<file path="src/rtl/instr_word_encoder.sv">
// Instruction word encoder: validates and packs immediate or register-register
// field sets into 16-bit words, buffered in a small in-order output queue.
module instr_word_encoder #(
    parameter int WORD_SIZE = 16,
    parameter int DEPTH     = 4
) (
    input  logic                 clock,
    input  logic                 reset_n,
    input  logic                 in_valid,
    output logic                 in_ready,
    input  logic                 in_imm_mode,
    input  logic [7:0]           in_opcode,
    input  logic [2:0]           in_dest,
    input  logic [2:0]           in_src,
    input  logic [7:0]           in_imm8,
    output logic                 out_valid,
    input  logic                 out_ready,
    output logic [WORD_SIZE-1:0] out_word,
    output logic                 err_illegal,
    output logic [2:0]           count
);

    localparam int         PW   = (DEPTH > 1) ? $clog2(DEPTH) : 1;
    localparam logic [2:0] FULL = 3'(DEPTH);

    logic [WORD_SIZE-1:0] mem [DEPTH];
    logic [PW-1:0]        wr_ptr_reg;
    logic [PW-1:0]        rd_ptr_reg;
    logic [2:0]           count_reg;
    logic                 err_reg;

    logic [4:0]           prefix;
    logic                 legal;
    logic [WORD_SIZE-1:0] enc_word;
    logic                 push;
    logic                 pop;
    logic                 transfer;

    assign prefix = in_opcode[4:0];

    always_comb begin
        legal    = 1'b0;
        enc_word = '0;
        if (in_imm_mode) begin
            legal    = (prefix >= 5'd5) && (prefix <= 5'd17);
            enc_word = {prefix, in_dest, in_imm8};
        end else begin
            legal    = (in_opcode >= 8'h06) && (in_opcode <= 8'h13);
            enc_word = {in_opcode, 1'b0, in_dest, 1'b0, in_src};
        end
    end

    // Occupancy alone decides readiness, so a pop never frees a slot in the same cycle.
    assign in_ready  = (count_reg != FULL);
    assign out_valid = (count_reg != 3'd0);
    assign transfer  = in_valid && in_ready;
    assign push      = transfer && legal;
    assign pop       = out_valid && out_ready;

    assign out_word    = out_valid ? mem[rd_ptr_reg] : '0;
    assign err_illegal = err_reg;
    assign count       = count_reg;

    // Storage is left uncleared by reset; occupancy alone qualifies it.
    always_ff @(posedge clock) begin
        if (push) begin
            mem[wr_ptr_reg] <= enc_word;
        end
    end

    always_ff @(posedge clock or negedge reset_n) begin
        if (!reset_n) begin
            wr_ptr_reg <= '0;
            rd_ptr_reg <= '0;
            count_reg  <= 3'd0;
            err_reg    <= 1'b0;
        end else begin
            err_reg <= transfer && !legal;
            if (push) begin
                wr_ptr_reg <= wr_ptr_reg + PW'(1);
            end
            if (pop) begin
                rd_ptr_reg <= rd_ptr_reg + PW'(1);
            end
            case ({push, pop})
                2'b10:   count_reg <= count_reg + 3'd1;
                2'b01:   count_reg <= count_reg - 3'd1;
                default: count_reg <= count_reg;
            endcase
        end
    end

endmodule

</file>
<file path="config.mk">
export PLATFORM = ihp-sg13g2
export DESIGN_NAME = instr_word_encoder
export DESIGN_NICKNAME = d
export VERILOG_FILES = /design/src/rtl/instr_word_encoder.sv
export SDC_FILE = /design/constraint.sdc
export NUM_CORES = 1
export LEC_CHECK = 0
export BUFFER_PORTS_ARGS = -buffer_cell sg13g2_buf_1
export CORE_MARGIN = 20
export CORE_UTILIZATION = 34
export CTS_BUF_LIST = sg13g2_buf_4 sg13g2_buf_8
export DETAILED_ROUTE_END_ITERATION = 10
export GPL_TIMING_DRIVEN = 0
export PLACE_DENSITY = 0.55
export SLEW_MARGIN = 20
export SYNTH_ARGS = -nofsm -noshare
export SYNTH_HDL_FRONTEND = slang
export SYNTH_SLANG_ARGS = --single-unit
export TNS_END_PERCENT = 5
</file>
<file path="constraint.sdc">
create_clock -name clock -period 1.8 [get_ports clock]
set_input_delay 0.09 -clock clock [delete_from_list [all_inputs] [get_ports clock]]
set_output_delay 0.09 -clock clock [all_outputs]
set_load 0.02 [all_outputs]
</file>
==> results_dict.tcl, run 1 <==
set metrics [dict create \
    largest_reg_flops 64 \
    crit_chain "buf_1 -> buf_16 -> buf_4 -> nand2_2 -> a221oi_1 -> o21ai_1 -> buf_4 -> nor4_2 -> buf_8 -> buf_8 -> mux2_1" \
    synth_compound_area_share_pct 2.06 \
    regArea_um2 3530 \
    clock_latency_ps 330 \
    io_pins 49 \
    synthCells 258 \
    critPathMaxFanout 8 \
    antenna_found_initial 0 \
    clk_pin_slew_worst_paths_ps 30 \
    layout_commonest_cell "mux2_1" \
    cts_num_sinks 72 \
    grt.total_usage_pct 5.45 \
    start_util_pct 35.7 \
    hold_ws_ps 44.1 \
    drt-total-wl_um 12400 \
    post_route_cells_drive_above_1_share_pct 10.5 \
    cts-root-buf "buf_4" \
    synth_warnings 1 \
    grt_pass1_wl_um 18100 \
    ys_top_cells_by_area "dfrbpq_1 54%, mux2_1 21%, mux4_1 9.3%" \
    drc 0 \
    maxCapViolations 0 \
    skew_ps 4.58 \
    yosys.area_share.simple_pct 7.92 \
    rows 35 \
    cts_made_buffers 17 \
    drv_fanout 1 \
    worst_pin_slew_ps 590 \
    crit_path_end_kind "register" \
    io_buffers 48 \
    fin_tns_setup_ps 0 \
    avgSynthCellArea_um2 25.3 \
    max_freq_mhz 592 \
    first_global_vias 2493 \
    status "finished with violations" \
    area_growth_pct 22.5 \
    hold_class "in2reg" \
    synth_ff_type "dfrbpq_1" \
    synth-xor-area-share_pct 0.889 \
    slew_headroom_pct 76.5 \
    drv_slew 0 \
    cts-hold-fix-buffers 0 \
    period_needed_ps 1690 \
    wl_metal2_um 6410 \
    setup_violations 0 \
    rsz0062_at_grt "true" \
    first_pass_iters 4 \
    die_w_um 179 \
    htree_levels 4 \
    irDropWorstVdd_v 0.00361 \
    mostFrequentLayoutCells "77 x mux2_1, 72 x dfrbpq_1, 64 x tiehi, 60 x buf_1, 22 x buf_8" \
    power_leakage_nw 689 \
    dr.first_iter.drc_count 83 \
    slowest_stage "nor4_2" \
    fin_nets 431 \
    yosysUniqueCellTypes 29 \
    crit_required_ps 2010 \
    cts_tree "built" \
    crit_path_start_kind "primary input" \
    wl_metal3_um 5910 \
    via_per_inst 5.47 \
    fillerInstances 1087 \
    core_um2 18300 \
    synth_comb_area_leader "multiplexers" \
    netlist.area_leader.share_pct 54.0 \
    yosysSeqAreaShare_pct 54.0 \
    synth_top_area_cell "dfrbpq_1" \
    drtAntennaViolNets 0 \
    gp_congestion 0.503 \
    synthesis.area_um2 6530 \
    p_per_area_nw_per_um2 755 \
    setup_ws_ps 112 \
    cts_buffer_depth 2 \
    muxShareOfSynthArea_pct 30.7 \
    place_ws_ps -643 \
    antenna_cells 0 \
    worst-setup-path-type "in2reg" \
    ys_seq_elements 72 \
    violations "fanout limit" \
    hpwl_um 9110 \
    finalHoldViolations 0 \
    die_height_um 179 \
    wl_metal4_um 60 \
    well_tap_count 0 \
    grt.overflow.total 0 \
    fp.dieArea_um2 31900 \
    drt-wirelength-per-cell_um 30.2 \
    timing.final.crit_share_pct 93.8 \
    grt_max_degree 17 \
    vias 2241 \
    multiInputGateArea_um2 2720 \
    crit_path_max_incr_delay_ps 490 \
    critPathArrivalTime_ps 1900 \
]
final cells by class:
type	count	share of cell area (%)
plain buffers	15	2.88
clock buffers	17	4.90
clock inverters	8	0.544
inverters	9	0.612
multi-input cells	161	34.0
flip-flops and latches	72	44.1
tie cells	64	5.81
repair buffers	64	7.12
stage by stage:
stage	power, W	cells	utilization [%]	instance area, um^2
after CTS	0.00608	408	43.4	7940
after global routing	0.00629	410	43.7	8000
after global placement	0.00486	369	40.1	7340
after floorplan	0.00455	321	-	6990
final	0.00604	410	43.7	8000
after detailed placement	0.00492	382	40.6	7430
critical path: cells and delay by family:
family / cells / cell delay, ps
AO/OA/AOI/OAI: 2 / 310
multiplexers: 1 / 160
AND/OR/NAND/NOR: 2 / 560
buffers and inverters: 6 / 770
path summary, 6_finish.rpt:
kind	from	to	slack (ps)	depth (start not counted)
max	in_imm_mode	mem[1][8]	110	11
min	in_valid	err_illegal	40	3
max reg2reg	count[0]	mem[1][8]	110	9
min reg2reg	mem[3][7]	mem[3][7]	320	1
max in group asynchronous	reset_n	count[0]	1640	1
min in group asynchronous	reset_n	count[1]	140	1
layer usage:
layer / GRT usage, % / part of all wire, % / up-vias
Metal5: 0 / 0 / -
Metal4: 0 / 0.48 / 0
Metal3: 9.62 / 48 / 13
Metal2: 12.5 / 52 / 986
Metal1: - / - / 1242
what timing repair did:
item	CTS	global route
setup buffers	1	2
setup endpoints to repair	48	32
pin swaps	4	2
resized for setup	17	6
kinds of logic after synthesis:
family,count (synthesis)
xor gates and xnor gates,4
and+or+nand+nor,51
AOI/OAI and AO/OA,13
muxes,93
other,1
DFF,72
buffers and inverters,24
report_power, final:
| part | switching [W] | total [W] | internal [W] |
|---|---|---|---|
| logic | 0.000539 | 0.00156 | 0.00103 |
| clock network | 0.000447 | 0.00113 | 0.000682 |
| registers | 0.000219 | 0.00334 | 0.00312 |
| total | 0.00120 | 0.00604 | 0.00483 |
Yosys cell counts (3+ instances only):
| cell | count |
|---|---|
| and2_1 | 3 |
| buf_1 | 6 |
| buf_8 | 4 |
| dfrbpq_1 | 72 |
| inv_1 | 9 |
| mux2_1 | 77 |
| mux4_1 | 16 |
| nand2_1 | 6 |
| nand2b_1 | 4 |
| nor2_1 | 6 |
| nor2b_1 | 18 |
| nor4_2 | 4 |
| o21ai_1 | 7 |
| xnor2_1 | 4 |
(Power assumes the default switching activity.)
==> run 2: changes to the inputs <==
==> config.mk (replaced) <==
export PLATFORM = ihp-sg13g2
export DESIGN_NAME = instr_word_encoder
export DESIGN_NICKNAME = d
export VERILOG_FILES = /design/src/rtl/instr_word_encoder.sv
export SDC_FILE = /design/constraint.sdc
export NUM_CORES = 1
export LEC_CHECK = 0
export BUFFER_PORTS_ARGS = -buffer_cell sg13g2_buf_2
export CORE_MARGIN = 20
export CORE_UTILIZATION = 34
export DETAILED_ROUTE_END_ITERATION = 10
export GPL_TIMING_DRIVEN = 0
export PLACE_DENSITY = 0.55
export SYNTH_ARGS = -nofsm -noshare
export SYNTH_HDL_FRONTEND = slang
export SYNTH_SLANG_ARGS = --single-unit
export TNS_END_PERCENT = 5
==> run 2 against run 1 <==
The run still ends with fanout limit unresolved; critical endpoint is now out_word[11]; maximum frequency is 1.5% higher; combinational power barely moved; sequential cell count did not move; first-iteration DRC count is 7.2% lower; count of clock-buffer cells in the layout unchanged; hold slack better by 20 ps.
==> results_dict.tcl, run 2 (same netlist as run 1, synthesis figures left out) <==
set metrics [dict create \
    worst-path-buf-inv 5 \
    cts_buffer_depth 2 \
    ff2ff_path_depth 9 \
    crit_start "rd_ptr_reg[0]" \
    drv_slew 0 \
    finalHoldViolations 0 \
    r2r_end "mem[3][10]" \
    slew_headroom_pct 76.1 \
    hpwl_um 9100 \
    seqPwrFrac_pct 55.2 \
    cp.depth 7 \
    die_height_um 179 \
    antenna_found_initial 0 \
    irDropWorstVdd_v 0.00692 \
    switching_share_pct 19.7 \
    switchingPower_w 0.00119 \
    cts_tree "built" \
    die_w_um 179 \
    io_pins 49 \
    p_per_area_nw_per_um2 744 \
    drt-total-wl_um 12300 \
    well_tap_count 0 \
    gp_congestion 0.503 \
    wl_metal2_um 6230 \
    slowest_stage "mux4_1" \
    hold_class "in2reg" \
    drv_fanout 1 \
    finalPower_w 0.00605 \
    drtAntennaViolNets 0 \
    cts_made_buffers 17 \
    antenna_cells 0 \
    layout_commonest_cell "mux2_1" \
    core_um2 18300 \
    via_per_inst 5.42 \
    skew_ps 10.4 \
    setup_violations 0 \
    worst_pin_slew_ps 600 \
    wl_metal4_um 18 \
    crit_end "out_word[11]" \
    clkPwrFrac_pct 18.7 \
    rrSetupSlack_ps 140 \
    violations "fanout limit" \
    status "finished with violations" \
    crit_path_start_kind "register" \
    area_growth_pct 24.6 \
    first_global_vias 2533 \
    first_pass_iters 4 \
    grt_max_degree 17 \
    mostFrequentLayoutCells "77 x mux2_1, 72 x dfrbpq_1, 64 x tiehi, 55 x buf_2, 21 x buf_8" \
    post_route_cells_drive_above_1_share_pct 22.3 \
    period_needed_ps 1660 \
    timing.final.crit_share_pct 92.4 \
    critPathArrivalTime_ps 1570 \
    crit_path_end_kind "primary output" \
    power_leakage_nw 688 \
    combPwrFrac_pct 26.1 \
    utilization_pct 44.5 \
    maxCapViolations 0 \
    worst-setup-path-type "reg2out" \
    crit_chain "buf_2 -> buf_4 -> buf_1 -> buf_4 -> mux4_1 -> nor2b_1 -> buf_2" \
    fin_nets 433 \
    wl_metal3_um 6020 \
    drt-wirelength-per-cell_um 29.8 \
    rsz0062_at_grt "true" \
    internal_power_w 0.00486 \
    htree_levels 4 \
    io_buffers 48 \
    dr.first_iter.drc_count 77 \
    fin_tns_setup_ps 0 \
    rows 35 \
    max_freq_mhz 601 \
    reg2reg_from "count[0]" \
    critical_path.top_delay_family "buffers and inverters" \
    crit_required_ps 1710 \
    cts_num_sinks 72 \
    grt_pass1_wl_um 18100 \
    cts-root-buf "buf_4" \
    critPathMaxFanout 8 \
    fillerInstances 1071 \
    largest_reg_flops 64 \
    place_inst 382 \
    start_util_pct 35.7 \
    crit_path_max_incr_delay_ps 260 \
    vias 2235 \
    fin_cells 412 \
    place_area_um2 7520 \
    grt.overflow.total 0 \
    grt.total_usage_pct 5.38 \
    fp.dieArea_um2 31900 \
    clk_pin_slew_worst_paths_ps 30 \
    postLayoutCellArea_um2 8140 \
    drc 0 \
    clock_latency_ps 330 \
]
-- run 2: cell types whose count changed in the layout (fill, tap and decap cells not counted), sizes merged --
cell / delta
dlygate4sd3: +2
-- run 2: per-layer routing --
layer,vias to the layer above,track usage (%),share of wire (%)
Metal4,0,0,0.15
Metal5,-,0,0
Metal2,978,11.8,51
Metal1,1251,-,-
Metal3,6,9.89,49
-- run 2: worst min path at each step --
stage          startpoint          end  slack (ps)  cells past startpoint
2_1_floorplan     reset_n     count[0]         190                      0
3_3_place_gp    mem[2][8]    mem[2][8]         310                      1
3_5_place_dp    mem[1][8]    mem[1][8]         310                      1
4_1_cts          in_valid  err_illegal           2                      3
5_1_grt        in_imm8[3]    mem[1][3]          40                      3
6_report       in_imm8[3]    mem[1][3]          60                      3
-- run 2: repair_timing --
item,4_1_cts,5_1_grt
endpoints found under the setup margin,49,32
resized for setup,16,8
endpoints found under the hold margin,0,7
setup buffers,1,2
hold buffers,0,2
pin swaps,5,1
-- run 2: per-stage QoR --
stage	setup slack (ps)	hold WS, ps
after floorplan	273	187
after global placement	24.7	308
after detailed placement	-583	310
after CTS	4.46	2.16
after global routing	-17.3	41.5
final	137	64.4
-- run 2: cell type report --
type                    instances  area, um^2  area share [%]
flip-flops and latches         72        3530            43.3
multi-input cells             161        2720            33.5
repair buffers                 66         706            8.67
tie cells                      64         464            5.71
clock buffers                  17         392            4.82
plain buffers                  15         232            2.85
inverters                       9        49.0           0.602
clock inverters                 8        43.5           0.535
-- run 2: power groups by stage --
stage	Combinational, W	Sequential (W)	Clock [W]
floorplan	0.00126	0.00329	0
global placement	0.00153	0.00336	0
detailed placement	0.00157	0.00337	0
CTS	0.00159	0.00335	0.00116
global route	0.00171	0.00340	0.00122
finish	0.00158	0.00334	0.00113
-- run 2: worst reg2reg max path, delay by kind of cell, from the launching register on --
family	cells	stage delay [ps]
flip-flops	1	180
buffers and inverters	4	480
AND/OR/NAND/NOR	4	730
multiplexers	1	150
==> run 3: changes to the inputs <==
--- a/config.mk
+++ b/config.mk
@@ -5,12 +5,14 @@
 export SDC_FILE = /design/constraint.sdc
 export NUM_CORES = 1
 export LEC_CHECK = 0
+export ABC_AREA = 1
 export BUFFER_PORTS_ARGS = -buffer_cell sg13g2_buf_2
 export CORE_MARGIN = 20
 export CORE_UTILIZATION = 34
 export DETAILED_ROUTE_END_ITERATION = 10
 export GPL_TIMING_DRIVEN = 0
 export PLACE_DENSITY = 0.55
+export SLEW_MARGIN = 40
 export SYNTH_ARGS = -nofsm -noshare
 export SYNTH_HDL_FRONTEND = slang
 export SYNTH_SLANG_ARGS = --single-unit
==> run 3 against run 2 <==
The flow still finishes with violations (fanout limit); sequential share of layout area shrank 2.3 points; final area grew 5.7%; total power grew 25%; hold slack lost 28 ps; sequential cell count is the same; critical path depth grew 2; largest power group unchanged.
==> results_dict.tcl, run 3 <==
set metrics [dict create \
    status "finished with violations" \
    violations "fanout limit" \
    drv_slew 0 \
    drtAntennaViolNets 0 \
    clk_pin_slew_worst_paths_ps 30 \
    place_area_um2 7770 \
    die_height_um 180 \
    htree_levels 4 \
    drv_fanout 1 \
    grt.total_usage_pct 6.77 \
    largest_reg_flops 64 \
    crit_start "rd_ptr_reg[0]" \
    setup_ws_ps 123 \
    synthCells 428 \
    worst_pin_slew_ps 299 \
    fin_nets 610 \
    crit_path_max_incr_delay_ps 220 \
    skew_ps 5.21 \
    hold_path_depth 3 \
    synth_ff_type "dfrbpq_1" \
    first_global_vias 3352 \
    io_buffers 48 \
    well_tap_count 0 \
    slew_headroom_pct 88.1 \
    rrSetupSlack_ps 210 \
    finalHoldViolations 0 \
    synth_top_area_cell "dfrbpq_1" \
    postLayoutCellArea_um2 8600 \
    rsz0062_at_grt "false" \
    fin_tns_setup_ps 0 \
    layout_commonest_cell "o21ai_1" \
    hp-start "in_imm8[7]" \
    slowest_stage "buf_1" \
    mostFrequentLayoutCells "93 x o21ai_1, 79 x nand2_1, 72 x dfrbpq_1, 64 x tiehi, 50 x buf_2" \
    cts-root-buf "buf_8" \
    synthesis.area_um2 6700 \
    io_pins 49 \
    ys_seq_elements 72 \
    yosysSeqAreaShare_pct 52.7 \
    cts-hold-fix-buffers 0 \
    netlist.area_leader.share_pct 52.7 \
    cts_tree "built" \
    max_freq_mhz 596 \
    ff2ff_path_depth 10 \
    fp.dieArea_um2 32500 \
    cts_num_sinks 72 \
    worst-setup-path-type "reg2out" \
    hold_class "in2reg" \
    ys_top_cells_by_area "dfrbpq_1 53%, o21ai_1 13%, nand2_1 8.6%" \
    place_inst 564 \
    period_needed_ps 1680 \
    gp_congestion 0.524 \
    cts_made_buffers 17 \
    cpMostUsedCell "buf_1" \
    min_to "mem[3][7]" \
    drt-total-wl_um 16000 \
    p_per_area_nw_per_um2 877 \
    avgSynthCellArea_um2 15.6 \
    fillerInstances 1199 \
    dr.first_iter.drc_count 127 \
    crit_path_start_kind "register" \
    multiInputGateArea_um2 2560 \
    maxCapViolations 0 \
    setup_violations 0 \
    timing.final.crit_share_pct 93.1 \
    die_w_um 180 \
    antenna_found_initial 0 \
    antenna_cells 0 \
    fin_cells 589 \
    power_leakage_nw 697 \
    place_ws_ps 85.2 \
    cts_setup_buffers 0 \
    cts_buffer_depth 2 \
    regArea_um2 3530 \
    start_util_pct 35.1 \
    first_pass_iters 4 \
    crit_chain "buf_1 -> buf_4 -> inv_1 -> buf_1 -> buf_1 -> nand2b_1 -> nand3_1 -> a21oi_1 -> buf_2" \
    synth_most_common_cell "o21ai_1" \
    hpwl_um 12400 \
    irDropWorstVdd_v 0.0236 \
    via_per_inst 5.49 \
    synthTopCellsByCount "93 x o21ai_1, 79 x nand2_1, 72 x dfrbpq_1, 43 x nand2b_1, 37 x a21oi_1" \
    drt-wirelength-per-cell_um 27.2 \
    drc 0 \
    vias 3235 \
    r2r_end "mem[3][8]" \
    grt_max_degree 17 \
    grt.overflow.total 0 \
    crit_path_end_kind "primary output" \
    rows 36 \
    critPathMaxFanout 8 \
    grt_pass1_wl_um 24000 \
    post_route_cells_drive_above_1_share_pct 15.4 \
    area_growth_pct 28.4 \
    crit_required_ps 1710 \
    reg2reg_from "count[0]" \
    synth_warnings 1 \
    critPathArrivalTime_ps 1590 \
    clock_latency_ps 300 \
    yosysUniqueCellTypes 20 \
    core_um2 19100 \
]
-- run 3: metrics by stage --
stage	utilization [%]	total power, W	hold WS [ps]
after floorplan	-	0.00479	187
after global placement	39.8	0.00549	276
after detailed placement	40.7	0.00562	278
after CTS	45.0	0.00756	15.5
after global routing	45.1	0.00794	24.4
final	45.1	0.00754	36.8
-- run 3: kinds of logic after synthesis --
| kind of cell | share of synthesized area [%] |
|---|---|
| simple gates | 19.5 |
| xor+xnor | 1.08 |
| other cells | 0.108 |
| flops | 52.7 |
| compound gates | 17.6 |
| buf+inv | 9.05 |
-- run 3: worst max path at each step --
stage | slack, ps | cells after the start | endpoint
floorplan | 550 | 9 | mem[3][10]
global placement | 360 | 7 | out_word[8]
detailed placement | 90 | 10 | out_word[8]
CTS | 20 | 10 | out_word[8]
global route | 8 | 9 | out_word[8]
finish | 120 | 9 | out_word[8]
-- run 3: worst max-delay path, delay by kind of cell, from the launching register on --
kind	cells	cell delay [ps]
and+or+nand+nor	2	180
AOI/OAI and AO/OA	1	150
DFF	1	170
buffers and inverters	6	780
-- run 3: layer usage --
layer   wire [um]  GRT usage (%)  vias up
Metal3       7330           11.0       42
Metal2       8370           16.7     1474
Metal1          -              -     1719
Metal4        304              0        0
Metal5          0              0        -
-- run 3: report_power, final --
group / internal (W) / switching (W)
Clock: 0.00134 / 0.000567
Combinational: 0.000886 / 0.00131
Sequential: 0.00320 / 0.000232
-- run 3: what timing repair did --
action / 4_1_cts / 5_1_grt
pin swaps: 0 / 1
resized for setup: 4 / 5
endpoints found under the setup margin: 8 / 10
-- run 3: cell type report --
class                           instances  area share (%)
Sequential cell                        72            41.0
Multi-Input combinational cell        295            29.7
Clock buffer                           17            8.71
Timing Repair Buffer                   73            7.58
Tie cell                               64            5.40
Buffer                                 29            5.06
Inverter                               31            1.98
Clock inverter                          8           0.506
